The PDK used here is ASAP7 with modified .lib files: the timing, capacitance and power values were changed, while the .lef, .gds and wire RC files are unchanged. All results below are for the modified .lib, and differ from what the original PDK gives.

**src/rtl/hazard_scheduler_if.sv**
```systemverilog
// Decode-to-issue-control bundle: decoded instruction fields in, stall/issue/forwarding controls out.
interface hazard_scheduler_if #(
  parameter int REG_AW = 3,
  parameter int CNT_W  = 16
);
  logic              dec_valid;
  logic [REG_AW-1:0] dec_src1;
  logic [REG_AW-1:0] dec_src2;
  logic              dec_use_src2;
  logic [REG_AW-1:0] dec_dst;
  logic              dec_wb;
  logic              dec_mem_read;
  logic              stall;
  logic              bubble;
  logic              issue;
  logic [1:0]        fwd_sel1;
  logic [1:0]        fwd_sel2;
  logic [CNT_W-1:0]  stall_count;

  modport master (
    output dec_valid, dec_src1, dec_src2, dec_use_src2, dec_dst, dec_wb, dec_mem_read,
    input  stall, bubble, issue, fwd_sel1, fwd_sel2, stall_count
  );

  modport slave (
    input  dec_valid, dec_src1, dec_src2, dec_use_src2, dec_dst, dec_wb, dec_mem_read,
    output stall, bubble, issue, fwd_sel1, fwd_sel2, stall_count
  );
endinterface

```
**src/rtl/hazard_scheduler.sv**
```systemverilog
// Issue controller: scoreboard of in-flight register writes that stalls decode on RAW hazards.
// Define HAZ_FWD_EN for the forwarding-aware variant (load-use stalls only, fwd_sel outputs).
module hazard_scheduler #(
  parameter int PIPE_DEPTH = 3,
  parameter int REG_AW     = 3,
  parameter int CNT_W      = 16
) (
  input logic               clk,
  input logic               reset,
  input logic               flush,
  hazard_scheduler_if.slave dec
);
  localparam int FWD_W = 2;

  logic [PIPE_DEPTH-1:0]             v_q, v_d;
  logic [PIPE_DEPTH-1:0][REG_AW-1:0] dst_q, dst_d;
  logic [CNT_W-1:0]                  cnt_q, cnt_d;
  logic [PIPE_DEPTH-1:0]             match1_s, match2_s;
  logic                              hazard_s, stall_s, issue_s;
  logic [FWD_W-1:0]                  fwd1_s, fwd2_s;
`ifdef HAZ_FWD_EN
  // Only the execute-stage load flag can create a stall, so older ld flags are not kept.
  logic                              ld_q, ld_d;
`endif

  // Compare decode sources against every valid scoreboard entry (bit 0 = execute stage).
  always_comb begin
    match1_s = '0;
    match2_s = '0;
    for (int k = 0; k < PIPE_DEPTH; k++) begin
      match1_s[k] = v_q[k] & (dst_q[k] == dec.dec_src1);
      match2_s[k] = v_q[k] & dec.dec_use_src2 & (dst_q[k] == dec.dec_src2);
    end
  end

  // Hazard decision, forwarding selects and the issue/stall outcome.
  always_comb begin
    hazard_s = 1'b0;
    fwd1_s   = '0;
    fwd2_s   = '0;
`ifdef HAZ_FWD_EN
    hazard_s = ld_q & (match1_s[0] | match2_s[0]);
    // Walk oldest to youngest so the youngest matching producer wins.
    for (int k = PIPE_DEPTH - 1; k >= 0; k--) begin
      fwd1_s = match1_s[k] ? FWD_W'(k + 1) : fwd1_s;
      fwd2_s = match2_s[k] ? FWD_W'(k + 1) : fwd2_s;
    end
`else
    hazard_s = |(match1_s | match2_s);
`endif
    stall_s = dec.dec_valid & hazard_s & ~flush;
    issue_s = dec.dec_valid & ~hazard_s & ~flush;
  end

  // Scoreboard shift, flush clear and saturating stall counter.
  always_comb begin
    v_d   = {v_q[PIPE_DEPTH-2:0], issue_s & dec.dec_wb};
    dst_d = {dst_q[PIPE_DEPTH-2:0], dec.dec_dst};
    if (flush) begin
      v_d = '0;
    end else begin
      v_d = {v_q[PIPE_DEPTH-2:0], issue_s & dec.dec_wb};
    end
    if (stall_s && (cnt_q != {CNT_W{1'b1}})) begin
      cnt_d = cnt_q + CNT_W'(1);
    end else begin
      cnt_d = cnt_q;
    end
`ifdef HAZ_FWD_EN
    ld_d = dec.dec_mem_read;
`endif
  end

  // State registers with asynchronous active-low reset.
  always_ff @(posedge clk or negedge reset) begin
    if (!reset) begin
      v_q   <= '0;
      dst_q <= '0;
      cnt_q <= '0;
    end else begin
      v_q   <= v_d;
      dst_q <= dst_d;
      cnt_q <= cnt_d;
    end
  end

`ifdef HAZ_FWD_EN
  // Execute-stage load flag.
  always_ff @(posedge clk or negedge reset) begin
    if (!reset) begin
      ld_q <= 1'b0;
    end else begin
      ld_q <= ld_d;
    end
  end
`endif

  assign dec.stall       = stall_s;
  assign dec.bubble      = stall_s;
  assign dec.issue       = issue_s;
  assign dec.fwd_sel1    = (stall_s | flush) ? {FWD_W{1'b0}} : fwd1_s;
  assign dec.fwd_sel2    = (stall_s | flush) ? {FWD_W{1'b0}} : fwd2_s;
  assign dec.stall_count = cnt_q;
endmodule
```
**src/flat_wrapper.sv**
```systemverilog
// flat-port wrapper written by rule: the top's interface ports become plain ports
module hazard_scheduler_flat 
#(
  parameter int PIPE_DEPTH = 3,
  parameter int REG_AW     = 3,
  parameter int CNT_W      = 16
)
  (clk, reset, flush, dec_dec_valid, dec_dec_src1, dec_dec_src2, dec_dec_use_src2, dec_dec_dst, dec_dec_wb, dec_dec_mem_read, dec_stall, dec_bubble, dec_issue, dec_fwd_sel1, dec_fwd_sel2, dec_stall_count);
  hazard_scheduler_if #(.REG_AW(REG_AW), .CNT_W(CNT_W)) dec_i ();
  input logic clk;
  input logic reset;
  input logic flush;
  input wire logic [$bits(dec_i.dec_valid)-1:0] dec_dec_valid;
  input wire logic [$bits(dec_i.dec_src1)-1:0] dec_dec_src1;
  input wire logic [$bits(dec_i.dec_src2)-1:0] dec_dec_src2;
  input wire logic [$bits(dec_i.dec_use_src2)-1:0] dec_dec_use_src2;
  input wire logic [$bits(dec_i.dec_dst)-1:0] dec_dec_dst;
  input wire logic [$bits(dec_i.dec_wb)-1:0] dec_dec_wb;
  input wire logic [$bits(dec_i.dec_mem_read)-1:0] dec_dec_mem_read;
  output wire logic [$bits(dec_i.stall)-1:0] dec_stall;
  output wire logic [$bits(dec_i.bubble)-1:0] dec_bubble;
  output wire logic [$bits(dec_i.issue)-1:0] dec_issue;
  output wire logic [$bits(dec_i.fwd_sel1)-1:0] dec_fwd_sel1;
  output wire logic [$bits(dec_i.fwd_sel2)-1:0] dec_fwd_sel2;
  output wire logic [$bits(dec_i.stall_count)-1:0] dec_stall_count;
  assign dec_i.dec_valid = dec_dec_valid;
  assign dec_i.dec_src1 = dec_dec_src1;
  assign dec_i.dec_src2 = dec_dec_src2;
  assign dec_i.dec_use_src2 = dec_dec_use_src2;
  assign dec_i.dec_dst = dec_dec_dst;
  assign dec_i.dec_wb = dec_dec_wb;
  assign dec_i.dec_mem_read = dec_dec_mem_read;
  assign dec_stall = dec_i.stall;
  assign dec_bubble = dec_i.bubble;
  assign dec_issue = dec_i.issue;
  assign dec_fwd_sel1 = dec_i.fwd_sel1;
  assign dec_fwd_sel2 = dec_i.fwd_sel2;
  assign dec_stall_count = dec_i.stall_count;
  hazard_scheduler #(.PIPE_DEPTH(PIPE_DEPTH), .REG_AW(REG_AW), .CNT_W(CNT_W)) u_core (.clk(clk), .reset(reset), .flush(flush), .dec(dec_i));
endmodule
```
**config.mk**
```make
export PLATFORM = asap7
export DESIGN_NAME = hazard_scheduler_flat
export DESIGN_NICKNAME = d
export VERILOG_FILES = /design/src/rtl/hazard_scheduler_if.sv /design/src/rtl/hazard_scheduler.sv /design/src/flat_wrapper.sv
export SDC_FILE = /design/constraint.sdc
export NUM_CORES = 1
export LEC_CHECK = 0
export BUFFER_PORTS_ARGS = -buffer_cell BUFx2_ASAP7_75t_R
export CORE_MARGIN = 3
export CORE_UTILIZATION = 45
export CORNER = WC
export CTS_CLUSTER_SIZE = 25
export DETAILED_ROUTE_END_ITERATION = 12
export GPL_TIMING_DRIVEN = 0
export PLACE_DENSITY_LB_ADDON = 0.3
export SLEW_MARGIN = 5
export SYNTH_ARGS = -nofsm -noshare
export SYNTH_HDL_FRONTEND = slang
export SYNTH_SLANG_ARGS = --single-unit
export WC_NLDM_LIB_FILES = /design/modified/asap7sc7p5t_AO_RVT_SS_nldm_211120.lib /design/modified/asap7sc7p5t_INVBUF_RVT_SS_nldm_220122.lib /design/modified/asap7sc7p5t_OA_RVT_SS_nldm_211120.lib /design/modified/asap7sc7p5t_SIMPLE_RVT_SS_nldm_211120.lib /design/modified/asap7sc7p5t_SEQ_RVT_SS_nldm_220123.lib
```
**constraint.sdc**
```tcl
# times in ps, capacitances in fF
create_clock -name clk -period 880 [get_ports clk]
set_clock_uncertainty 20 [all_clocks]
set_input_delay 88 -clock clk [delete_from_list [all_inputs] [get_ports clk]]
set_output_delay 88 -clock clk [all_outputs]
set_load 1 [all_outputs]
```
**asap7_excerpts/config.mk**
```make
# Excerpt of asap7/config.mk
# A value set with ?= is a default, which the design's own settings replace.
export DONT_USE_CELLS          = *x1p*_ASAP7* *xp*_ASAP7*
export DONT_USE_CELLS          += SDF* ICG*
export PLACE_DENSITY ?= 0.60
export MIN_ROUTING_LAYER       ?= M2
export MIN_CLK_ROUTING_LAYER   ?= M4
export MAX_ROUTING_LAYER       ?= M7
```
**asap7_excerpts/tech.lef**
```lef
# Excerpt of asap7/lef/asap7_tech_1x_201209.lef
LAYER M1
  TYPE ROUTING ;
  DIRECTION VERTICAL ;
  PITCH 0.036 ;
  WIDTH 0.018 ;
END M1
LAYER M2
  TYPE ROUTING ;
  DIRECTION HORIZONTAL ;
  WIDTH 0.018 ;
  PITCH 0.045 0.036 ;
END M2
LAYER M3
  TYPE ROUTING ;
  DIRECTION VERTICAL ;
  PITCH 0.036 ;
  WIDTH 0.018 ;
END M3
LAYER M4
  TYPE ROUTING ;
  DIRECTION HORIZONTAL ;
  PITCH 0.048 ;
  WIDTH 0.024 ;
END M4
LAYER M5
  TYPE ROUTING ;
  DIRECTION VERTICAL ;
  PITCH 0.048 ;
  WIDTH 0.024 ;
END M5
LAYER M6
  TYPE ROUTING ;
  DIRECTION HORIZONTAL ;
  PITCH 0.064 ;
  WIDTH 0.032 ;
END M6
LAYER M7
  TYPE ROUTING ;
  DIRECTION VERTICAL ;
  PITCH 0.064 ;
  WIDTH 0.032 ;
  TYPE ROUTING ;
  DIRECTION VERTICAL ;
END M7
# Excerpt of asap7/lef/asap7sc7p5t_28_R_1x_220121a.lef
SITE asap7sc7p5t
  CLASS CORE ;
  SIZE 0.054 BY 0.270 ;
END asap7sc7p5t
```
**asap7_excerpts/setRC.tcl**
```tcl
# Excerpt of asap7/setRC.tcl
# Resistance in kohm and capacitance in fF, per um of wire. Final timing uses extracted values instead.
set_layer_rc -layer M2 -resistance 4.62311E-02 -capacitance 1.84542E-01
set_layer_rc -layer M3 -resistance 3.63251E-02 -capacitance 1.53955E-01
set_layer_rc -layer M4 -resistance 2.03083E-02 -capacitance 1.89434E-01
set_layer_rc -layer M5 -resistance 1.93005E-02 -capacitance 1.71593E-01
set_layer_rc -layer M6 -resistance 1.18619E-02 -capacitance 1.76146E-01
set_layer_rc -layer M7 -resistance 1.25311E-02 -capacitance 1.47030E-01
set_wire_rc -signal -resistance 3.23151E-02 -capacitance 1.73323E-01
set_wire_rc -clock -resistance 5.13971E-02 -capacitance 1.44549E-01
```
**asap7_excerpts/modified/cells.lib**
```liberty
/* modified .lib: these are not the original PDK's values */
/* Excerpt of the modified library that the flow read. It holds, for a selection of cell families,
   the type with the most instances after synthesis of run 1. It also covers part of the worst setup
   path after layout of run 1. Some of that path's arcs have their delay table, with only the index
   points near the path's slews and loads. Where several tables fit an arc's edges, the slowest sets
   its delay; tables that set no delay on this path are left out. Further tables are examples, with
   their first few index points only. All files have the units and conditions of the first. Other
   cells, attributes and tables are omitted. */
/* /design/modified/asap7sc7p5t_AO_RVT_SS_nldm_211120.lib (modified) */
library (asap7sc7p5t_AO_RVT_SS_nldm_211120) {
  delay_model : table_lookup;
  capacitive_load_unit (1,ff);
  leakage_power_unit : "1pW";
  time_unit : "1ps";
  voltage_unit : "1V";
  nom_voltage : 0.63;
  lu_table_template (delay_template_7x7_x1) {
    variable_1 : input_net_transition;
    variable_2 : total_output_net_capacitance;
  }
  cell (AO21x1_ASAP7_75t_R) {
    area : 0.08748;
    leakage_power () {
      value : 1340.28;
    }
    pin (Y) {
      direction : output;
      function : "(A1 * A2) + (B)";
      max_capacitance : 46.08;
    }
    pin (A1) {
      direction : input;
      capacitance : 0.612262;
    }
    pin (A2) {
      direction : input;
      capacitance : 0.62862;
    }
    pin (B) {
      direction : input;
      capacitance : 0.629678;
    }
  }
  cell (AO21x2_ASAP7_75t_R) {
    area : 0.10206;
    pin (Y) {
      direction : output;
      function : "(A1 * A2) + (B)";
      max_capacitance : 92.16;
      timing () {
        related_pin : "A2";
        timing_sense : positive_unate;
        timing_type : combinational;
        cell_fall (delay_template_7x7_x1) {
          index_1 ("20, 40, 80");
          index_2 ("5.76, 11.52");
          values ( \
            "54.3403, 69.5915", \
            "60.2993, 75.563", \
            "71.4669, 86.857" \
          );
        }
      }
    }
    pin (A1) {
      direction : input;
      capacitance : 0.612794;
    }
    pin (A2) {
      direction : input;
      capacitance : 0.630326;
    }
    pin (B) {
      direction : input;
      capacitance : 0.631043;
    }
  }
}
/* /design/modified/asap7sc7p5t_INVBUF_RVT_SS_nldm_220122.lib (modified) */
library (asap7sc7p5t_INVBUF_RVT_SS_nldm_211120) {
  lu_table_template (delay_template_7x7_x1) {
    variable_1 : input_net_transition;
    variable_2 : total_output_net_capacitance;
  }
  power_lut_template (power_template_7x7_x1) {
    variable_1 : input_transition_time;
    variable_2 : total_output_net_capacitance;
  }
  cell (BUFx2_ASAP7_75t_R) {
    area : 0.0729;
    leakage_power () {
      value : 2621.4;
    }
    pin (Y) {
      direction : output;
      function : "A";
      max_capacitance : 92.16;
      timing () {
        related_pin : "A";
        timing_sense : positive_unate;
        timing_type : combinational;
        cell_rise (delay_template_7x7_x1) {
          index_1 ("5, 10, 20, 40, 80");
          index_2 ("1.44, 2.88");
          values ( \
            "19.0375, 23.1697", \
            "20.5173, 24.668", \
            "23.3197, 27.4329", \
            "28.6276, 32.7568", \
            "36.5769, 40.8225" \
          );
        }
      }
    }
    pin (A) {
      direction : input;
      capacitance : 0.501435;
    }
  }
  cell (INVx1_ASAP7_75t_R) {
    area : 0.04374;
    leakage_power () {
      value : 615.227;
    }
    pin (Y) {
      direction : output;
      function : "!A";
      max_capacitance : 46.08;
      timing () {
        related_pin : "A";
        timing_sense : negative_unate;
        timing_type : combinational;
        cell_rise (delay_template_7x7_x1) {
          index_1 ("40, 80");
          index_2 ("1.44, 2.88");
          values ( \
            "25.2166, 34.6915", \
            "33.8414, 46.9286" \
          );
        }
      }
      internal_power () {
        related_pin : "A";
        rise_power (power_template_7x7_x1) {
          index_1 ("5, 10, 20");
          index_2 ("0.72, 1.44, 2.88");
          values ( \
            "0.107384, 0.109042, 0.11022", \
            "0.104314, 0.106677, 0.108066", \
            "0.100797, 0.10243, 0.104171" \
          );
        }
      }
    }
    pin (A) {
      direction : input;
      capacitance : 0.607704;
    }
  }
}
/* /design/modified/asap7sc7p5t_OA_RVT_SS_nldm_211120.lib (modified) */
library (asap7sc7p5t_OA_RVT_SS_nldm_211120) {
  lu_table_template (delay_template_7x7_x1) {
    variable_1 : input_net_transition;
    variable_2 : total_output_net_capacitance;
  }
  cell (OA21x2_ASAP7_75t_R) {
    area : 0.10206;
    leakage_power () {
      value : 3244.38;
    }
    pin (Y) {
      direction : output;
      function : "(A1 * B) + (A2 * B)";
      max_capacitance : 92.16;
      timing () {
        related_pin : "A1";
        timing_sense : positive_unate;
        timing_type : combinational;
        cell_rise (delay_template_7x7_x1) {
          index_1 ("5, 10, 20");
          index_2 ("1.44, 2.88, 5.76");
          values ( \
            "33.519, 39.9594, 51.2005", \
            "35.2185, 41.6678, 52.9126", \
            "39.0506, 45.4692, 56.7224" \
          );
        }
      }
    }
    pin (A1) {
      direction : input;
      capacitance : 0.523265;
    }
    pin (A2) {
      direction : input;
      capacitance : 0.553782;
    }
    pin (B) {
      direction : input;
      capacitance : 0.54224;
    }
  }
}
/* /design/modified/asap7sc7p5t_SIMPLE_RVT_SS_nldm_211120.lib (modified) */
library (asap7sc7p5t_SIMPLE_RVT_SS_nldm_211120) {
  lu_table_template (delay_template_7x7_x1) {
    variable_1 : input_net_transition;
    variable_2 : total_output_net_capacitance;
  }
  power_lut_template (power_template_7x7_x1) {
    variable_1 : input_transition_time;
    variable_2 : total_output_net_capacitance;
  }
  cell (AND4x1_ASAP7_75t_R) {
    area : 0.10206;
    leakage_power () {
      value : 2158.1;
    }
    pin (Y) {
      direction : output;
      function : "(A * B * C * D)";
      max_capacitance : 46.08;
      timing () {
        related_pin : "C";
        timing_sense : positive_unate;
        timing_type : combinational;
        cell_fall (delay_template_7x7_x1) {
          index_1 ("20, 40");
          index_2 ("1.44, 2.88, 5.76");
          values ( \
            "31.1015, 38.2673, 51.9935", \
            "37.4848, 44.6604, 58.4204" \
          );
        }
      }
    }
    pin (A) {
      direction : input;
      capacitance : 0.746632;
    }
    pin (B) {
      direction : input;
      capacitance : 0.68977;
    }
    pin (C) {
      direction : input;
      capacitance : 0.684867;
    }
    pin (D) {
      direction : input;
      capacitance : 0.710749;
    }
  }
  cell (NAND2x1_ASAP7_75t_R) {
    area : 0.08748;
    leakage_power () {
      value : 1081.09;
    }
    pin (Y) {
      direction : output;
      function : "(!A) + (!B)";
      max_capacitance : 46.08;
      timing () {
        related_pin : "A";
        timing_sense : negative_unate;
        timing_type : combinational;
        cell_rise (delay_template_7x7_x1) {
          index_1 ("5, 10, 20");
          index_2 ("0.72, 1.44");
          values ( \
            "13.2847, 17.497", \
            "14.7439, 18.9924", \
            "17.8835, 22.1063" \
          );
        }
      }
    }
    pin (A) {
      direction : input;
      capacitance : 1.30411;
    }
    pin (B) {
      direction : input;
      capacitance : 1.30347;
    }
  }
  cell (NOR2x1_ASAP7_75t_R) {
    area : 0.08748;
    leakage_power () {
      value : 1136.13;
    }
    pin (Y) {
      direction : output;
      function : "(!A * !B)";
      max_capacitance : 46.08;
      timing () {
        related_pin : "A";
        timing_sense : negative_unate;
        timing_type : combinational;
        cell_rise (delay_template_7x7_x1) {
          index_1 ("5, 10, 20");
          index_2 ("0.72, 1.44, 2.88");
          values ( \
            "12.9686, 17.2932, 25.848", \
            "14.4864, 18.8431, 27.433", \
            "17.114, 21.5033, 30.1455" \
          );
        }
      }
    }
    pin (A) {
      direction : input;
      capacitance : 1.32569;
    }
    pin (B) {
      direction : input;
      capacitance : 1.34747;
    }
  }
  cell (OR3x1_ASAP7_75t_R) {
    area : 0.08748;
    leakage_power () {
      value : 973.409;
    }
    pin (Y) {
      direction : output;
      function : "(A) + (B) + (C)";
      max_capacitance : 46.08;
    }
    pin (A) {
      direction : input;
      capacitance : 0.664507;
    }
    pin (B) {
      direction : input;
      capacitance : 0.618193;
    }
    pin (C) {
      direction : input;
      capacitance : 0.618823;
    }
  }
  cell (OR5x1_ASAP7_75t_R) {
    area : 0.11664;
    pin (Y) {
      direction : output;
      function : "(A) + (B) + (C) + (D) + (E)";
      max_capacitance : 46.08;
      timing () {
        related_pin : "E";
        timing_sense : positive_unate;
        timing_type : combinational;
        cell_fall (delay_template_7x7_x1) {
          index_1 ("10, 20");
          index_2 ("0.72, 1.44");
          values ( \
            "54.5695, 59.9609", \
            "56.0222, 61.404" \
          );
        }
      }
    }
    pin (A) {
      direction : input;
      capacitance : 0.5845;
    }
    pin (B) {
      direction : input;
      capacitance : 0.526034;
    }
    pin (C) {
      direction : input;
      capacitance : 0.524165;
    }
    pin (D) {
      direction : input;
      capacitance : 0.525714;
    }
    pin (E) {
      direction : input;
      capacitance : 0.570721;
    }
  }
  cell (TIEHIx1_ASAP7_75t_R) {
    area : 0.04374;
    leakage_power () {
      value : 0.970527;
    }
    pin (H) {
      direction : output;
      function : "1";
    }
  }
  cell (XNOR2x2_ASAP7_75t_R) {
    area : 0.16038;
    leakage_power () {
      value : 2984.76;
    }
    pin (Y) {
      direction : output;
      function : "(A * B) + (!A * !B)";
      max_capacitance : 92.16;
      timing () {
        related_pin : "A";
        timing_sense : negative_unate;
        timing_type : combinational;
        when : "!B";
        cell_fall (delay_template_7x7_x1) {
          index_1 ("20, 40, 80");
          index_2 ("1.44, 2.88");
          values ( \
            "38.6133, 42.4571", \
            "42.8655, 46.6999", \
            "48.9454, 52.8045" \
          );
        }
      }
      internal_power () {
        related_pin : "B";
        when : "!A";
        rise_power (power_template_7x7_x1) {
          index_1 ("5, 10, 20");
          index_2 ("1.44, 2.88");
          values ( \
            "0.436473, 0.442701", \
            "0.432479, 0.438575", \
            "0.428539, 0.434671" \
          );
        }
      }
    }
    pin (A) {
      direction : input;
      capacitance : 1.03752;
    }
    pin (B) {
      direction : input;
      capacitance : 0.98761;
    }
  }
}
/* /design/modified/asap7sc7p5t_SEQ_RVT_SS_nldm_220123.lib (modified) */
library (asap7sc7p5t_SEQ_RVT_SS_nldm_220123) {
  lu_table_template (delay_template_7x7) {
    variable_1 : input_net_transition;
    variable_2 : total_output_net_capacitance;
  }
  power_lut_template (passive_power_template_7x1) {
    variable_1 : input_transition_time;
  }
  cell (DFFASRHQNx1_ASAP7_75t_R) {
    area : 0.37908;
    leakage_power () {
      value : 3964.35;
    }
    pin (QN) {
      direction : output;
      function : "IQN";
      max_capacitance : 46.08;
      timing () {
        related_pin : "CLK";
        timing_sense : non_unate;
        timing_type : rising_edge;
        cell_rise (delay_template_7x7) {
          index_1 ("40, 80");
          index_2 ("1.44, 2.88");
          values ( \
            "68.1931, 77.762", \
            "75.9317, 85.5025" \
          );
        }
      }
    }
    pin (CLK) {
      direction : input;
      capacitance : 0.520778;
      internal_power () {
        when : "(!D * !RESETN * !SETN * !QN)";
        rise_power (passive_power_template_7x1) {
          index_1 ("5, 10, 20");
          values ( \
            "0.225004, 0.223338, 0.220698" \
          );
        }
      }
    }
    pin (D) {
      direction : input;
      capacitance : 0.633373;
    }
    pin (RESETN) {
      direction : input;
      capacitance : 0.84483;
    }
    pin (SETN) {
      direction : input;
      capacitance : 1.23169;
    }
    ff (IQN,IQNN) {
      clear : "!SETN";
      clocked_on : "CLK";
      next_state : "!D";
      preset : "!RESETN";
    }
  }
}
```
The following results are with the modified .lib, not the original.
=== Word level (Yosys, flattened, before mapping) ===
Cells that the tools add are included.

* $add $sub $neg: 1
* Equality and inequality tests: 7
* Mux-type cells: 1
* Bitwise logic cells: 17
* Reductions and logical operators: 2

{| class="wikitable"
|+ Operators with widths
! kind !! count
|-
| $eq 3x3->1 || 6
|-
| $add 16x1->16 const B || 1
|-
| $ne 16x16->1 const B || 1
|-
| $and 1x1->1 || 14
|-
| $mux 3 || 1
|-
| $or 3x3->3 || 1
|-
| $reduce_or 3->1 || 1
|-
| $not 1->1 || 2
|-
| $logic_and 1x1->1 || 1
|}

* Register bits: 28
* Bits of input ports: 16
* Output and inout port bits: 23
* Logic and storage cells: 33

=== Longest topological paths before layout ===
Gate-level depths: netlist of run 1.

* Depth after elaboration: 9
* Gate-level depth with buffers: 8
* Mapped depth without buffers: 6

=== Worst setup path before layout of run 1 ===
Ideal clock, no wire load.

* Path kind: input to output
* Start point: input dec_dec_src2[1]
* End point: output dec_stall
* Arrival time: 318.8 ps
* Required time: 772.0 ps
* Slack: 453.2 ps
* Cell stages on the path: 6
* Path buffers: 1
* Cell sequence: XNOR2x2 -> OR5x1 -> AND4x1 -> AO21x2 -> INVx1 -> BUFx2

* Longest elaborated chain between the ends: 6
* Elaborated cells on any way between the ends: 10
* Classes of those cells: eq/ne: 3; bitwise: 6; reduce/logical: 1

{| class="wikitable"
|+ Ends and longest elaborated chain
! item !! RTL line !! text
|-
| from (decl) || flat_wrapper.sv:15 || <nowiki>input wire logic [$bits(dec_i.dec_src2)-1:0] dec_dec_src2;</nowiki>
|-
| $eq 3x3->1 || hazard_scheduler.sv:32 || <nowiki>match2_s[k] = v_q[k] & dec.dec_use_src2 & (dst_q[k] == dec.dec_src2);</nowiki>
|-
| $and 1x1->1 || hazard_scheduler.sv:32 ||
|-
| $or 3x3->3 (*) || hazard_scheduler.sv:49 || <nowiki>hazard_s = |(match1_s | match2_s);</nowiki>
|-
| $reduce_or 3->1 (*) || hazard_scheduler.sv:49 ||
|-
| $and 1x1->1 (*) (2 in a row) || hazard_scheduler.sv:51 || <nowiki>stall_s = dec.dec_valid & hazard_s & ~flush;</nowiki>
|-
| to (decl) || flat_wrapper.sv:20 || <nowiki>output wire logic [$bits(dec_i.stall)-1:0] dec_stall;</nowiki>
|}

Mark *: on every way between the ends. The rest lies on a longest branch, timed or not.

=== Worst setup path after layout of run 1 ===
* Start point: register u_core.dst_q, in the netlist u_core.dst_d[7]
* End point: output dec_stall

* Longest elaborated chain between the ends: 6
* Elaborated cells on any way between the ends: 8
* Classes of those cells: eq/ne: 2; bitwise: 5; reduce/logical: 1

{| class="wikitable"
|+ Ends and longest elaborated chain
! item !! RTL line !! text
|-
| from (decl) || hazard_scheduler.sv:16 || <nowiki>logic [PIPE_DEPTH-1:0][REG_AW-1:0] dst_q, dst_d;</nowiki>
|-
| from (signal assigned) || hazard_scheduler.sv:82 || <nowiki>dst_q <= dst_d;</nowiki>
|-
| $eq 3x3->1, on equally long branches || hazard_scheduler.sv:31, hazard_scheduler.sv:32 ||
|-
| $and 1x1->1, on equally long branches || hazard_scheduler.sv:31, hazard_scheduler.sv:32 ||
|-
| $or 3x3->3 (*) || hazard_scheduler.sv:49 ||
|-
| $reduce_or 3->1 (*) || hazard_scheduler.sv:49 ||
|-
| $and 1x1->1 (*) (2 in a row) || hazard_scheduler.sv:51 ||
|}

Marks and branches as above.

=== Use of the excerpt's cells after synthesis of run 1 ===
{| class="wikitable"
|+ Instances and area
! cell !! count !! total area (sq um)
|-
| XNOR2x2 || 30 || 4.811
|-
| DFFASRHQNx1 || 28 || 10.614
|-
| INVx1 || 25 || 1.094
|-
| OR3x1 || 8 || 0.700
|-
| NOR2x1 || 7 || 0.612
|-
| BUFx2 || 6 || 0.437
|-
| OR5x1 || 4 || 0.467
|-
| OA21x2 || 3 || 0.306
|-
| AO21x1 || 2 || 0.175
|-
| NAND2x1 || 2 || 0.175
|-
| AND4x1 || 1 || 0.102
|-
| AO21x2 || 1 || 0.102
|-
| TIEHIx1 || 1 || 0.044
|-
| other types (9) || 22 || 2.479
|-
| all cells || 140 || 22.118
|}

=== Worst setup path after layout of run 1, arc by arc ===
Extracted parasitics: loads include the wires, and delays are computed at the effective capacitance, not at the whole load.

* Path kind: register to output
* Launch clock arrival: 60.1 ps

{| class="wikitable"
|+ Arcs
! cell !! pins !! edges !! input wire delay (ps) !! slew at the input (ps) !! fanout !! load (fF) !! arc delay (ps) !! arrival at the output (ps)
|-
| DFFASRHQNx1 || CLK -> QN || rise -> rise || 0.0 || 59.6 || 3 || 2.87 || 81.4 || 141.5
|-
| XNOR2x2 || A -> Y || rise -> fall || 0.3 || 44.4 || 1 || 0.62 || 41.4 || 183.1
|-
| OR5x1 || E -> Y || fall -> fall || 0.0 || 10.2 || 1 || 0.82 || 55.3 || 238.5
|-
| AND4x1 || C -> Y || fall -> fall || 0.1 || 20.3 || 2 || 2.37 || 35.6 || 274.1
|-
| AO21x2 || A2 -> Y || fall -> fall || 0.4 || 29.1 || 8 || 6.32 || 57.8 || 332.3
|-
| INVx1 || A -> Y || fall -> rise || 1.5 || 44.3 || 4 || 2.80 || 35.3 || 369.2
|-
| BUFx2 || A -> Y || rise -> rise || 0.4 || 47.1 || 1 || 0.54 || 27.4 || 397.0
|-
| BUFx2 || A -> Y || rise -> rise || 0.0 || 9.1 || 1 || 1.33 || 19.9 || 416.9
|}

* Arrival time: 417.1 ps
* Required time: 772.0 ps
* Slack: 354.9 ps

The following results are with the modified .lib, not the original.
==> metrics.txt, run 1 <==
# TYPE chip_impl_metric gauge
chip_impl_info{name="clk_root_buffer_cell",value="BUFx2"} 1
chip_impl_metric{name="hold_violations",unit=""} 0
chip_impl_metric{name="detailedRoute.firstIterationViolations",unit=""} 19
chip_impl_info{name="critPathLaunchType",value="register"} 1
chip_impl_info{name="worst_hold_path_type",value="input pin to register"} 1
chip_impl_info{name="largest_family_of_logic_cells_by_synthesized_area",value="XOR/XNOR gates"} 1
chip_impl_info{name="critical_path.endpoint_type",value="output pin"} 1
chip_impl_metric{name="detail_route.vias_per_cell",unit=""} 5.48
chip_impl_metric{name="drt-pass1-iter-count",unit=""} 2
chip_impl_metric{name="cts_hold_buf",unit=""} 1
chip_impl_metric{name="final-setup-viol-count",unit=""} 0
chip_impl_metric{name="postSynthRegisterBits",unit=""} 28
chip_impl_metric{name="synth.cell_area",unit="µm²"} 22.1
chip_impl_metric{name="timing.max_cap.violations",unit=""} 0
chip_impl_metric{name="worst_r2r_path_depth",unit=""} 7
chip_impl_metric{name="die_h",unit="µm"} 13.0
chip_impl_metric{name="cts_made_buffers",unit=""} 3
chip_impl_metric{name="number_of_global_route_vias_before_repair",unit=""} 1406
chip_impl_metric{name="grt_start_max_net_pins",unit=""} 29
chip_impl_metric{name="cts_max_path_buffers",unit=""} 2
chip_impl_metric{name="final_antenna_net_count",unit=""} 0
chip_impl_info{name="most_common_cell_after_layout_fill_and_taps_aside",value="BUFx2"} 1
chip_impl_metric{name="grt_remaining_overflow",unit=""} 0
chip_impl_metric{name="wire_length_of_the_first_global_routing_pass",unit="µm"} 677
chip_impl_metric{name="fmaxAchievable",unit="MHz"} 1900
chip_impl_metric{name="place_congestion",unit=""} 0.494
chip_impl_metric{name="cts.repair_timing.setup_buffer_count",unit=""} 0
chip_impl_info{name="run_status",value="completed"} 1
chip_impl_metric{name="ff2ff_setup_slack",unit="ps"} 440
chip_impl_metric{name="post-route-drc-count",unit=""} 0
chip_impl_metric{name="synth_compound_area_frac",unit=""} 0.0264
chip_impl_metric{name="total_leakage_power",unit="nW"} 289
chip_impl_metric{name="fin_hold_ws",unit="ps"} 20.2
chip_impl_metric{name="final_nets",unit=""} 227
chip_impl_metric{name="route.detailed.wl_per_inst",unit="µm"} 1.68
chip_impl_metric{name="num_antenna_cells",unit=""} 0
chip_impl_metric{name="floorplan.die_area",unit="µm²"} 169
chip_impl_metric{name="wl_m2",unit="µm"} 133
chip_impl_metric{name="synth_cells",unit=""} 140
chip_impl_metric{name="drv_slew",unit=""} 0
chip_impl_info{name="most-common-layout-cells",value="BUFx2, XNOR2x2, DFFASRHQNx1, TIEHIx1, INVx1"} 1
chip_impl_metric{name="cts.clk_slew.worst_paths",unit="ps"} 60
chip_impl_metric{name="finalCritPeriodShare",unit=""} 0.597
chip_impl_metric{name="port-buffer-count",unit=""} 33
chip_impl_metric{name="placement.cell_area",unit="µm²"} 27.3
chip_impl_info{name="netlist.top_cell.by_area",value="DFFASRHQNx1"} 1
chip_impl_metric{name="cts_repair_resize_count",unit=""} 0
chip_impl_metric{name="post_synth_fa_ha_maj_area_fraction",unit=""} 0
chip_impl_metric{name="dr_wl_m3",unit="µm"} 201
chip_impl_metric{name="timing.critical_path.fanout_max",unit=""} 8
chip_impl_metric{name="synth-seq-area-share",unit=""} 0.480
chip_impl_info{name="crit_type",value="register to output pin"} 1
chip_impl_metric{name="core_region_area",unit="µm²"} 47.0
chip_impl_metric{name="worstMarginPinSlew",unit="ps"} 171
chip_impl_metric{name="fp.dieW",unit="µm"} 13.0
chip_impl_metric{name="cts_htree_levels",unit=""} 1
chip_impl_metric{name="synth_simple_gate_area_share",unit=""} 0.186
chip_impl_metric{name="fin_util",unit=""} 0.590
chip_impl_metric{name="grt_util_all_layers",unit=""} 0.0320
chip_impl_metric{name="place_hpwl",unit="µm"} 364
chip_impl_info{name="synth.top_cells.by_area",value="DFFASRHQNx1, XNOR2x2, INVx1"} 1
chip_impl_metric{name="synth-warning-count",unit=""} 1
chip_impl_metric{name="worst_ir_drop_vdd",unit="V"} 0.000561
chip_impl_metric{name="layout-area-overhead-vs-synth",unit="%"} 25.4
chip_impl_metric{name="layout_min_cycle_time",unit="ps"} 525
chip_impl_metric{name="cp_data_required_time",unit="ps"} 772
chip_impl_metric{name="wl",unit="µm"} 435
chip_impl_metric{name="synth_xor_area_frac",unit=""} 0.218
chip_impl_metric{name="initial_core_util",unit=""} 0.470
chip_impl_metric{name="syn_area_per_cell",unit="µm²"} 0.158
chip_impl_metric{name="detailroute.wirelength.m4",unit="µm"} 66
chip_impl_metric{name="clk-insertion-delay-late",unit="ps"} 61
chip_impl_metric{name="worst-endpoint-arrival",unit="ps"} 417
chip_impl_metric{name="io_pins",unit=""} 39
chip_impl_metric{name="setup_tns",unit="ps"} 0
chip_impl_metric{name="final_layout_size_suffix_gt1_frac",unit=""} 0.435
chip_impl_info{name="tritoncts_clock_tree",value="built"} 1
chip_impl_metric{name="power_per_cell_area",unit="nW/µm²"} 1970
chip_impl_metric{name="rows",unit=""} 25
chip_impl_metric{name="synth.top_cell.area_share",unit=""} 0.480
chip_impl_metric{name="hold-path-cell-count",unit=""} 2
chip_impl_metric{name="max_slew_margin",unit=""} 0.467
chip_impl_metric{name="post_synth_num_cell_types",unit=""} 22
chip_impl_metric{name="routed_via_count",unit=""} 1419
chip_impl_info{name="setup_repair_after_global_routing_missed_its_margin",value="no"} 1
chip_impl_metric{name="stdcell_area",unit="µm²"} 27.7
chip_impl_metric{name="clock-sinks",unit=""} 28
layer usage:
layer,vias up,GRT usage,share of wire
M3,72,0.0631,0.46
M1,550,-,-
M7,-,0,0
M6,0,0,0
M5,2,0.0133,0.076
M4,22,0.0252,0.15
M2,773,0.0556,0.31
sequential cells by signal, summed over array words and instances (netlist names):
register / count
u_core.dst_q: 3
u_core.dst_d: 6
u_core.dec.stall_count: 16
u_core.v_q: 3
cell usage after synthesis, drive strengths merged:
master	instances
AND2	1
AND4	1
AO21	3
BUF	9
DFFASRHQN	28
INV	25
NAND2	2
NOR2	7
NOR3	2
OA21	3
OR2	1
OR3	8
OR4	12
OR5	6
TIEHI	1
TIELO	1
XNOR2	30
final timing paths:
path | start | end
setup / recovery | u_core.dst_d[7] | dec_stall
hold / removal | flush | u_core.v_q[2]
setup reg to reg | u_core.dst_d[7] | u_core.dec.stall_count[9]
hold reg to reg | u_core.dst_d[4] | u_core.dst_d[7]
max in group asynchronous | reset | u_core.v_q[0]
min in group asynchronous | reset | u_core.dst_q[6]
cells by family after synthesis:
family,count (synthesis)
simple gates,40
other cells,2
compound gates,6
flops,28
buf+inv,34
xor+xnor,30
where the power goes:
group	switching, mW	internal (mW)	leakage [nW]
clock network	0.00916	0.00302	3.93
registers	0.00253	0.0249	61.3
logic	0.00631	0.00848	223
total	0.0180	0.0364	289
worst max-delay path, stage by stage, from the launching register on:
cell and delay [ps]:
DFFASRHQNx1 81, XNOR2x2 41, OR5x1 55, AND4x1 36
AO21x2 58, INVx1 35, BUFx2 27, BUFx2 20
through the flow:
stage                     total power [mW]  cells  worst slack, ps
final                               0.0547    259              355
after global routing                0.0567    259              338
after CTS                           0.0550    257              351
after detailed placement            0.0432    253              388
after global placement              0.0431    253              389
after floorplan                     0.0382    170              453
final cells by class:
cell class / count / area [µm²]
fillers: 284 / 19.3
flip-flops and latches: 28 / 10.6
multi-input cells: 76 / 9.51
repair buffers: 36 / 2.62
well taps: 50 / 1.46
tie cells: 32 / 1.40
inverters: 25 / 1.09
plain buffers: 9 / 0.816
clock buffers: 3 / 0.219
(Power assumes the default switching activity.)
==> run 2: changes to the inputs <==
--- a/config.mk
+++ b/config.mk
@@ -5,6 +5,7 @@
 export SDC_FILE = /design/constraint.sdc
 export NUM_CORES = 1
 export LEC_CHECK = 0
+export ABC_AREA = 1
 export BUFFER_PORTS_ARGS = -buffer_cell BUFx2_ASAP7_75t_R
 export CORE_MARGIN = 3
 export CORE_UTILIZATION = 45
==> constraint.sdc (replaced) <==
# times in ps, capacitances in fF
create_clock -name clk -period 550 [get_ports clk]
set_clock_uncertainty 20 [all_clocks]
set_input_delay 55 -clock clk [delete_from_list [all_inputs] [get_ports clk]]
set_output_delay 55 -clock clk [all_outputs]
set_load 1 [all_outputs]
The following results are with the modified .lib, not the original.
==> run 2 against run 1 <==
  * The flow now finishes with violations (hold timing)
  * Routed wire length grew 24%
  * Utilization down 1.7 points
  * Critical endpoint unchanged
  * Combinational power up 110%
  * Flip-flop and latch count unchanged
  * Largest power group unchanged
==> metrics.txt, run 2 <==
# TYPE chip_impl_metric gauge
chip_impl_info{name="run_status",value="finished with violations"} 1
chip_impl_info{name="violations_in_the_final_reports",value="hold timing"} 1
chip_impl_metric{name="drt-pass1-iter-count",unit=""} 3
chip_impl_metric{name="power_per_cell_area",unit="nW/µm²"} 2720
chip_impl_metric{name="postSynthRegisterBits",unit=""} 28
chip_impl_metric{name="fin_cells",unit=""} 324
chip_impl_info{name="yosys_most_used_dff",value="DFFASRHQNx1"} 1
chip_impl_metric{name="pwr-share-seq",unit=""} 0.431
chip_impl_metric{name="max_slew_margin",unit=""} 0.457
chip_impl_metric{name="initial_core_util",unit=""} 0.469
chip_impl_metric{name="port-buffer-count",unit=""} 33
chip_impl_info{name="r2r-start",value="u_core.dec.stall_count[0]"} 1
chip_impl_info{name="synth.top_cells.by_area",value="DFFASRHQNx1, XNOR2x2, NAND3x2"} 1
chip_impl_metric{name="final_layout_size_suffix_gt1_frac",unit=""} 0.470
chip_impl_metric{name="timing.critical_path.fanout_max",unit=""} 11
chip_impl_metric{name="floorplan.die_area",unit="µm²"} 200
chip_impl_metric{name="synth-warning-count",unit=""} 1
chip_impl_info{name="most_common_cell_after_layout_fill_and_taps_aside",value="BUFx2"} 1
chip_impl_metric{name="synth_cells",unit=""} 188
chip_impl_metric{name="setup_tns",unit="ps"} 0
chip_impl_metric{name="synth.cell_area",unit="µm²"} 29.7
chip_impl_info{name="most-common-layout-cells",value="BUFx2, DFFASRHQNx1, TIEHIx1"} 1
chip_impl_info{name="critPathLaunchType",value="register"} 1
chip_impl_metric{name="finalCritPeriodShare",unit=""} 0.886
chip_impl_metric{name="number_of_global_route_vias_before_repair",unit=""} 1650
chip_impl_info{name="tritoncts_clock_tree",value="built"} 1
chip_impl_metric{name="internal-power",unit="µW"} 62.9
chip_impl_metric{name="clock_power_share",unit=""} 0.252
chip_impl_metric{name="final_nets",unit=""} 283
chip_impl_metric{name="detailedRoute.firstIterationViolations",unit=""} 22
chip_impl_metric{name="m3_usage_in_global_routing",unit=""} 0.0602
chip_impl_metric{name="worstMarginPinSlew",unit="ps"} 174
chip_impl_info{name="grt_most_used_layer",value="M2"} 1
chip_impl_metric{name="cp_data_required_time",unit="ps"} 475
chip_impl_info{name="netlist_top_cells_count",value="DFFASRHQNx1, INVx1, OAI21x1, XNOR2x2"} 1
chip_impl_metric{name="syn_area_per_cell",unit="µm²"} 0.158
chip_impl_metric{name="post-route-drc-count",unit=""} 0
chip_impl_metric{name="io_pins",unit=""} 39
chip_impl_metric{name="ff2ff_setup_slack",unit="ps"} 97
chip_impl_metric{name="layout-area-overhead-vs-synth",unit="%"} 22.1
chip_impl_info{name="netlist.top_cell.by_area",value="DFFASRHQNx1"} 1
chip_impl_metric{name="cts_max_path_buffers",unit=""} 2
chip_impl_info{name="regToRegEndpoint",value="u_core.dec.stall_count[7]"} 1
chip_impl_metric{name="worst_r2r_path_depth",unit=""} 8
chip_impl_metric{name="drv_slew",unit=""} 0
chip_impl_metric{name="core_region_area",unit="µm²"} 63.4
chip_impl_metric{name="total_leakage_power",unit="nW"} 449
chip_impl_metric{name="final_antenna_net_count",unit=""} 0
chip_impl_metric{name="fin_hold_ws",unit="ps"} -1.11
chip_impl_metric{name="grtUsagem2",unit=""} 0.0703
chip_impl_metric{name="wire_length_of_the_first_global_routing_pass",unit="µm"} 853
chip_impl_metric{name="grt_start_max_net_pins",unit=""} 29
chip_impl_metric{name="detail_route.vias_per_cell",unit=""} 5.41
chip_impl_metric{name="worst-endpoint-arrival",unit="ps"} 412
chip_impl_metric{name="place_congestion",unit=""} 0.530
chip_impl_metric{name="synth.top_cell.area_share",unit=""} 0.357
chip_impl_metric{name="route.detailed.wl_per_inst",unit="µm"} 1.67
chip_impl_metric{name="hold_violations",unit=""} 3
chip_impl_metric{name="largest_reg_flops",unit=""} 16
chip_impl_metric{name="synth-seq-area-share",unit=""} 0.357
chip_impl_metric{name="netSwitchingPower",unit="µW"} 35.3
chip_impl_metric{name="die_h",unit="µm"} 14.1
chip_impl_metric{name="clock-sinks",unit=""} 28
chip_impl_metric{name="clk-insertion-delay-late",unit="ps"} 63
chip_impl_metric{name="timing.max_cap.violations",unit=""} 0
chip_impl_metric{name="cts_htree_levels",unit=""} 1
chip_impl_info{name="worstSetupStartpoint",value="u_core.v_q[0]"} 1
chip_impl_metric{name="final-setup-viol-count",unit=""} 0
chip_impl_metric{name="placed_cells_incl_taps",unit=""} 309
chip_impl_metric{name="routed_via_count",unit=""} 1754
chip_impl_metric{name="fin_util",unit=""} 0.572
chip_impl_metric{name="num_antenna_cells",unit=""} 0
chip_impl_metric{name="post_synth_num_cell_types",unit=""} 27
chip_impl_metric{name="cts_made_buffers",unit=""} 3
chip_impl_metric{name="fmaxAchievable",unit="MHz"} 2050
chip_impl_metric{name="worst_ir_drop_vdd",unit="V"} 0.000930
chip_impl_metric{name="pwr-share-comb",unit=""} 0.317
chip_impl_metric{name="wl",unit="µm"} 540
chip_impl_metric{name="synthArstFlopShare",unit=""} 1.00
chip_impl_metric{name="place_hpwl",unit="µm"} 436
chip_impl_info{name="crit_type",value="register to output pin"} 1
chip_impl_info{name="synth_most_common_cell",value="DFFASRHQNx1"} 1
chip_impl_metric{name="rows",unit=""} 29
chip_impl_metric{name="layout_min_cycle_time",unit="ps"} 487
chip_impl_metric{name="fp.dieW",unit="µm"} 14.1
chip_impl_info{name="setup_repair_after_global_routing_missed_its_margin",value="no"} 1
chip_impl_info{name="clk_root_buffer_cell",value="BUFx2"} 1
chip_impl_metric{name="power.share.switching",unit=""} 0.358
chip_impl_metric{name="cts.clk_slew.worst_paths",unit="ps"} 66
chip_impl_info{name="worst_hold_path_type",value="input pin to async pin"} 1
chip_impl_metric{name="grt_remaining_overflow",unit=""} 0
chip_impl_metric{name="grt_util_all_layers",unit=""} 0.0340
chip_impl_metric{name="use_m4",unit=""} 0.0190
chip_impl_metric{name="cts_repair_resize_count",unit=""} 0
chip_impl_info{name="critical_path.endpoint_type",value="output pin"} 1
run 2: worst max-delay path, cell delays in order (launching register included):
cell and delay [ps]:
DFFASRHQNx1 89, INVx1 26, NAND2x1 14, OR4x1 49, NAND2x1 24, NOR2x1 22
AOI21x1 33, BUFx12f 39, BUFx2 27, BUFx2 20
run 2: worst max-delay path by stage:
stage	slack (ps)	end	cells past startpoint
floorplan	112	dec_stall	7
global placement	63	dec_stall	9
detailed placement	62	dec_stall	9
CTS	59	dec_stall	9
global route	44	dec_stall	9
finish	63	dec_stall	9
run 2: final cells by class:
type | instances | area [µm²]
multi-input combinational | 119 | 16.2
tap | 58 | 1.69
buffer | 10 | 1.22
inverter | 29 | 1.65
sequential | 28 | 10.6
tie | 32 | 1.40
timing repair buffer | 44 | 3.21
clock buffer | 4 | 0.365
fill | 347 | 27.1
run 2: power groups by stage:
stage / Combinational [mW] / Clock (mW) / Sequential, mW
after floorplan: 0.0231 / 0 / 0.0433
after global placement: 0.0304 / 0 / 0.0436
after detailed placement: 0.0306 / 0 / 0.0437
after CTS: 0.0315 / 0.0255 / 0.0426
after global routing: 0.0331 / 0.0269 / 0.0429
final: 0.0313 / 0.0248 / 0.0425
run 2: repair_timing:
item	in CTS	in global routing
hold buffers	8	2
setup endpoints to repair	1	0
setup buffers	1	0
endpoints found under the hold margin	6	3
run 2: through the flow:
stage	setup slack, ps	instance area [µm²]	power, mW	hold slack, ps
after floorplan	112	31.0	0.0664	14.9
after global placement	63.2	35.1	0.0741	41.4
after detailed placement	62.5	35.1	0.0743	41.4
after CTS	59.2	36.2	0.0996	1.54
after global routing	44.0	36.3	0.103	0.405
final	62.6	36.3	0.0986	-1.11
run 2: layer usage:
metal | vias up | wire length, µm
M6 | 0 | 0
M7 | - | 0
M2 | 962 | 203
M5 | 0 | 43
M4 | 26 | 55
M3 | 66 | 237
M1 | 700 | -
run 2: cell families after synthesis:
logic type	share of synthesized area
xor+xnor	0.162
compound gates	0.0785
other cells	0.00294
flops	0.357
simple gates	0.303
buf+inv	0.0966
==> run 3: changes to the inputs <==
--- a/config.mk
+++ b/config.mk
@@ -7,7 +7,7 @@
 export LEC_CHECK = 0
 export ABC_AREA = 1
 export BUFFER_PORTS_ARGS = -buffer_cell BUFx2_ASAP7_75t_R
-export CORE_MARGIN = 3
+export CORE_ASPECT_RATIO = 1.4
 export CORE_UTILIZATION = 45
 export CORNER = WC
 export CTS_CLUSTER_SIZE = 25
==> constraint.sdc (replaced) <==
# times in ps, capacitances in fF
create_clock -name clk -period 550 [get_ports clk]
set_clock_uncertainty 20 [all_clocks]
set_input_delay 137.5 -clock clk [delete_from_list [all_inputs] [get_ports clk]]
set_output_delay 137.5 -clock clk [all_outputs]
set_load 1 [all_outputs]
The following results are with the modified .lib, not the original.
==> run 3 against run 2 <==
  * The flow now finishes without violations
  * Power up 3.9%
  * Cell count grew 1.9%
  * Flip-flop and latch count stayed put
  * Cell area shrank 0.32%
  * Non-clock buffer count is 6 lower
  * Worst hold slack better by 42 ps
  * Utilization fell by 0.96 points
  * Clock power grew 19%
  * Via count fell by 0.29%
  * Highest routed layer unchanged
==> metrics.txt, run 3 (synthesis results as in run 2) <==
# TYPE chip_impl_metric gauge
chip_impl_metric{name="grt_start_max_net_pins",unit=""} 29
chip_impl_metric{name="die_h",unit="µm"} 11.6
chip_impl_metric{name="clk-insertion-delay-late",unit="ps"} 65
chip_impl_info{name="setup_repair_after_global_routing_missed_its_margin",value="no"} 1
chip_impl_metric{name="dr_wl_m3",unit="µm"} 254
chip_impl_metric{name="routed_via_count",unit=""} 1749
chip_impl_metric{name="clock-sinks",unit=""} 28
chip_impl_info{name="crit_type",value="input pin to output pin"} 1
chip_impl_metric{name="cts_max_path_buffers",unit=""} 2
chip_impl_metric{name="timing.critical_path.fanout_max",unit=""} 3
chip_impl_metric{name="floorplan.die_area",unit="µm²"} 103
chip_impl_info{name="most-common-layout-cells",value="BUFx2, DFFASRHQNx1, TIEHIx1"} 1
chip_impl_metric{name="cts_made_buffers",unit=""} 3
chip_impl_metric{name="worstMarginPinSlew",unit="ps"} 178
chip_impl_metric{name="route.detailed.wl_per_inst",unit="µm"} 1.43
chip_impl_info{name="routed.top_layer",value="M5"} 1
chip_impl_metric{name="final_layout_size_suffix_gt1_frac",unit=""} 0.458
chip_impl_metric{name="final-setup-viol-count",unit=""} 0
chip_impl_metric{name="grt_remaining_overflow",unit=""} 0
chip_impl_metric{name="worst_ir_drop_vdd",unit="V"} 0.000915
chip_impl_metric{name="wire_length_of_the_first_global_routing_pass",unit="µm"} 766
chip_impl_metric{name="detailroute.wirelength.m4",unit="µm"} 30
chip_impl_metric{name="fin_hold_ws",unit="ps"} 40.6
chip_impl_metric{name="post-route-worst-setup-slack",unit="ps"} 15.4
chip_impl_metric{name="power_per_cell_area",unit="nW/µm²"} 2830
chip_impl_info{name="tritoncts_clock_tree",value="built"} 1
chip_impl_metric{name="cts_htree_levels",unit=""} 1
chip_impl_metric{name="ff2ff_setup_slack",unit="ps"} 93
chip_impl_info{name="critPathLaunchType",value="input pin"} 1
chip_impl_info{name="r2r-start",value="u_core.dec.stall_count[0]"} 1
chip_impl_info{name="worstSetupStartpoint",value="dec_dec_src1[0]"} 1
chip_impl_metric{name="fmaxAchievable",unit="MHz"} 1870
chip_impl_info{name="clk_root_buffer_cell",value="BUFx2"} 1
chip_impl_metric{name="timing.max_cap.violations",unit=""} 0
chip_impl_metric{name="number_of_global_route_vias_before_repair",unit=""} 1772
chip_impl_metric{name="cts.clk_slew.worst_paths",unit="ps"} 69
chip_impl_metric{name="wl",unit="µm"} 471
chip_impl_metric{name="io_pins",unit=""} 39
chip_impl_info{name="worst_hold_path_type",value="register to register"} 1
chip_impl_metric{name="post-route-drc-count",unit=""} 0
chip_impl_metric{name="final_antenna_net_count",unit=""} 0
chip_impl_metric{name="finalCritPeriodShare",unit=""} 0.972
chip_impl_info{name="worst_hold_start",value="u_core.dst_d[5]"} 1
chip_impl_metric{name="worst-endpoint-arrival",unit="ps"} 377
chip_impl_metric{name="initial_core_util",unit=""} 0.462
chip_impl_metric{name="detailedRoute.firstIterationViolations",unit=""} 55
chip_impl_metric{name="wl_m2",unit="µm"} 165
chip_impl_metric{name="detail_route.vias_per_cell",unit=""} 5.30
chip_impl_info{name="critical_path.endpoint_type",value="output pin"} 1
chip_impl_metric{name="place_congestion",unit=""} 0.531
chip_impl_metric{name="drv_slew",unit=""} 0
chip_impl_metric{name="largest_reg_flops",unit=""} 16
chip_impl_info{name="most_common_cell_after_layout_fill_and_taps_aside",value="BUFx2"} 1
chip_impl_metric{name="hold_violations",unit=""} 0
chip_impl_metric{name="layout-area-overhead-vs-synth",unit="%"} 21.7
chip_impl_metric{name="dp_slack",unit="ps"} -101
chip_impl_metric{name="fp.dieW",unit="µm"} 8.87
chip_impl_metric{name="port-buffer-count",unit=""} 33
chip_impl_metric{name="cp_data_required_time",unit="ps"} 393
chip_impl_metric{name="grt_util_all_layers",unit=""} 0.0578
chip_impl_metric{name="place_hpwl",unit="µm"} 367
chip_impl_metric{name="rows",unit=""} 35
chip_impl_info{name="run_status",value="completed"} 1
chip_impl_metric{name="total_leakage_power",unit="nW"} 437
chip_impl_metric{name="final_nets",unit=""} 277
chip_impl_metric{name="num_antenna_cells",unit=""} 0
chip_impl_metric{name="max_slew_margin",unit=""} 0.445
chip_impl_metric{name="drt-pass1-iter-count",unit=""} 2
chip_impl_metric{name="layout_min_cycle_time",unit="ps"} 535
chip_impl_metric{name="power.total",unit="µW"} 102
chip_impl_metric{name="core_region_area",unit="µm²"} 64.3
==> run 3: cell types whose count changed in the layout (fill, tap and decap cells not counted) <==
| cell | delta |
|---|---|
| BUFx2 | -8 |
| BUFx3 | +3 |
| BUFx6f | -1 |
==> run 3: cell type report <==
cell class	count	area, µm²
Clock buffer	4	0.481
Sequential cell	28	10.6
Tie cell	32	1.40
Tap cell	70	2.04
Multi-Input combinational cell	119	16.2
Inverter	29	1.65
Fill cell	358	28.1
Buffer	8	0.889
Timing Repair Buffer	40	2.96
==> run 3: where the power goes <==
part | internal (mW) | switching [mW]
Sequential | 0.0378 | 0.00477
Clock | 0.0127 | 0.0168
Combinational | 0.0156 | 0.0144
Total | 0.0661 | 0.0359
==> run 3: metal layers <==
layer,GRT usage,vias up
M7,0,-
M6,0,0
M5,0.0204,0
M4,0.0174,21
M3,0.133,65
M2,0.108,976
M1,-,687
==> run 3: critical path: stages <==
cell and delay [ps]:
BUFx2 23, XNOR2x2 38, OR4x1 47, NAND2x1 27
BUFx2 26, OR2x2 22, OR3x1 18, INVx1 13
BUFx2 24
==> run 3: what timing repair did <==
| item | in CTS | in global routing |
|---|---|---|
| setup buffers | 6 | 1 |
| hold buffers | 0 | 0 |
| gates resized for setup | 4 | 0 |
| pin swaps | 7 | 4 |
| cloned | 0 | 0 |
| endpoints found under the setup margin | 2 | 1 |
==> run 3: worst paths after layout <==
path,endpoint,cells past startpoint
max,dec_issue,9
min,u_core.dst_d[8],1
max reg2reg,u_core.dec.stall_count[10],8
min reg2reg,u_core.dst_d[8],1
max in group asynchronous,u_core.dst_q[6],1
min in group asynchronous,u_core.dec.stall_count[4],1
==> run 3: through the flow <==
stage / utilization / TNS, ps / instances / area (µm²)
after global placement: 0.552 / -186 / 321 / 35.5
final: 0.563 / 0 / 330 / 36.2
after global routing: 0.563 / 0 / 330 / 36.2
after CTS: 0.566 / 0 / 331 / 36.4
after floorplan: - / -40.7 / 218 / 31.0
after detailed placement: 0.552 / -186 / 321 / 35.5
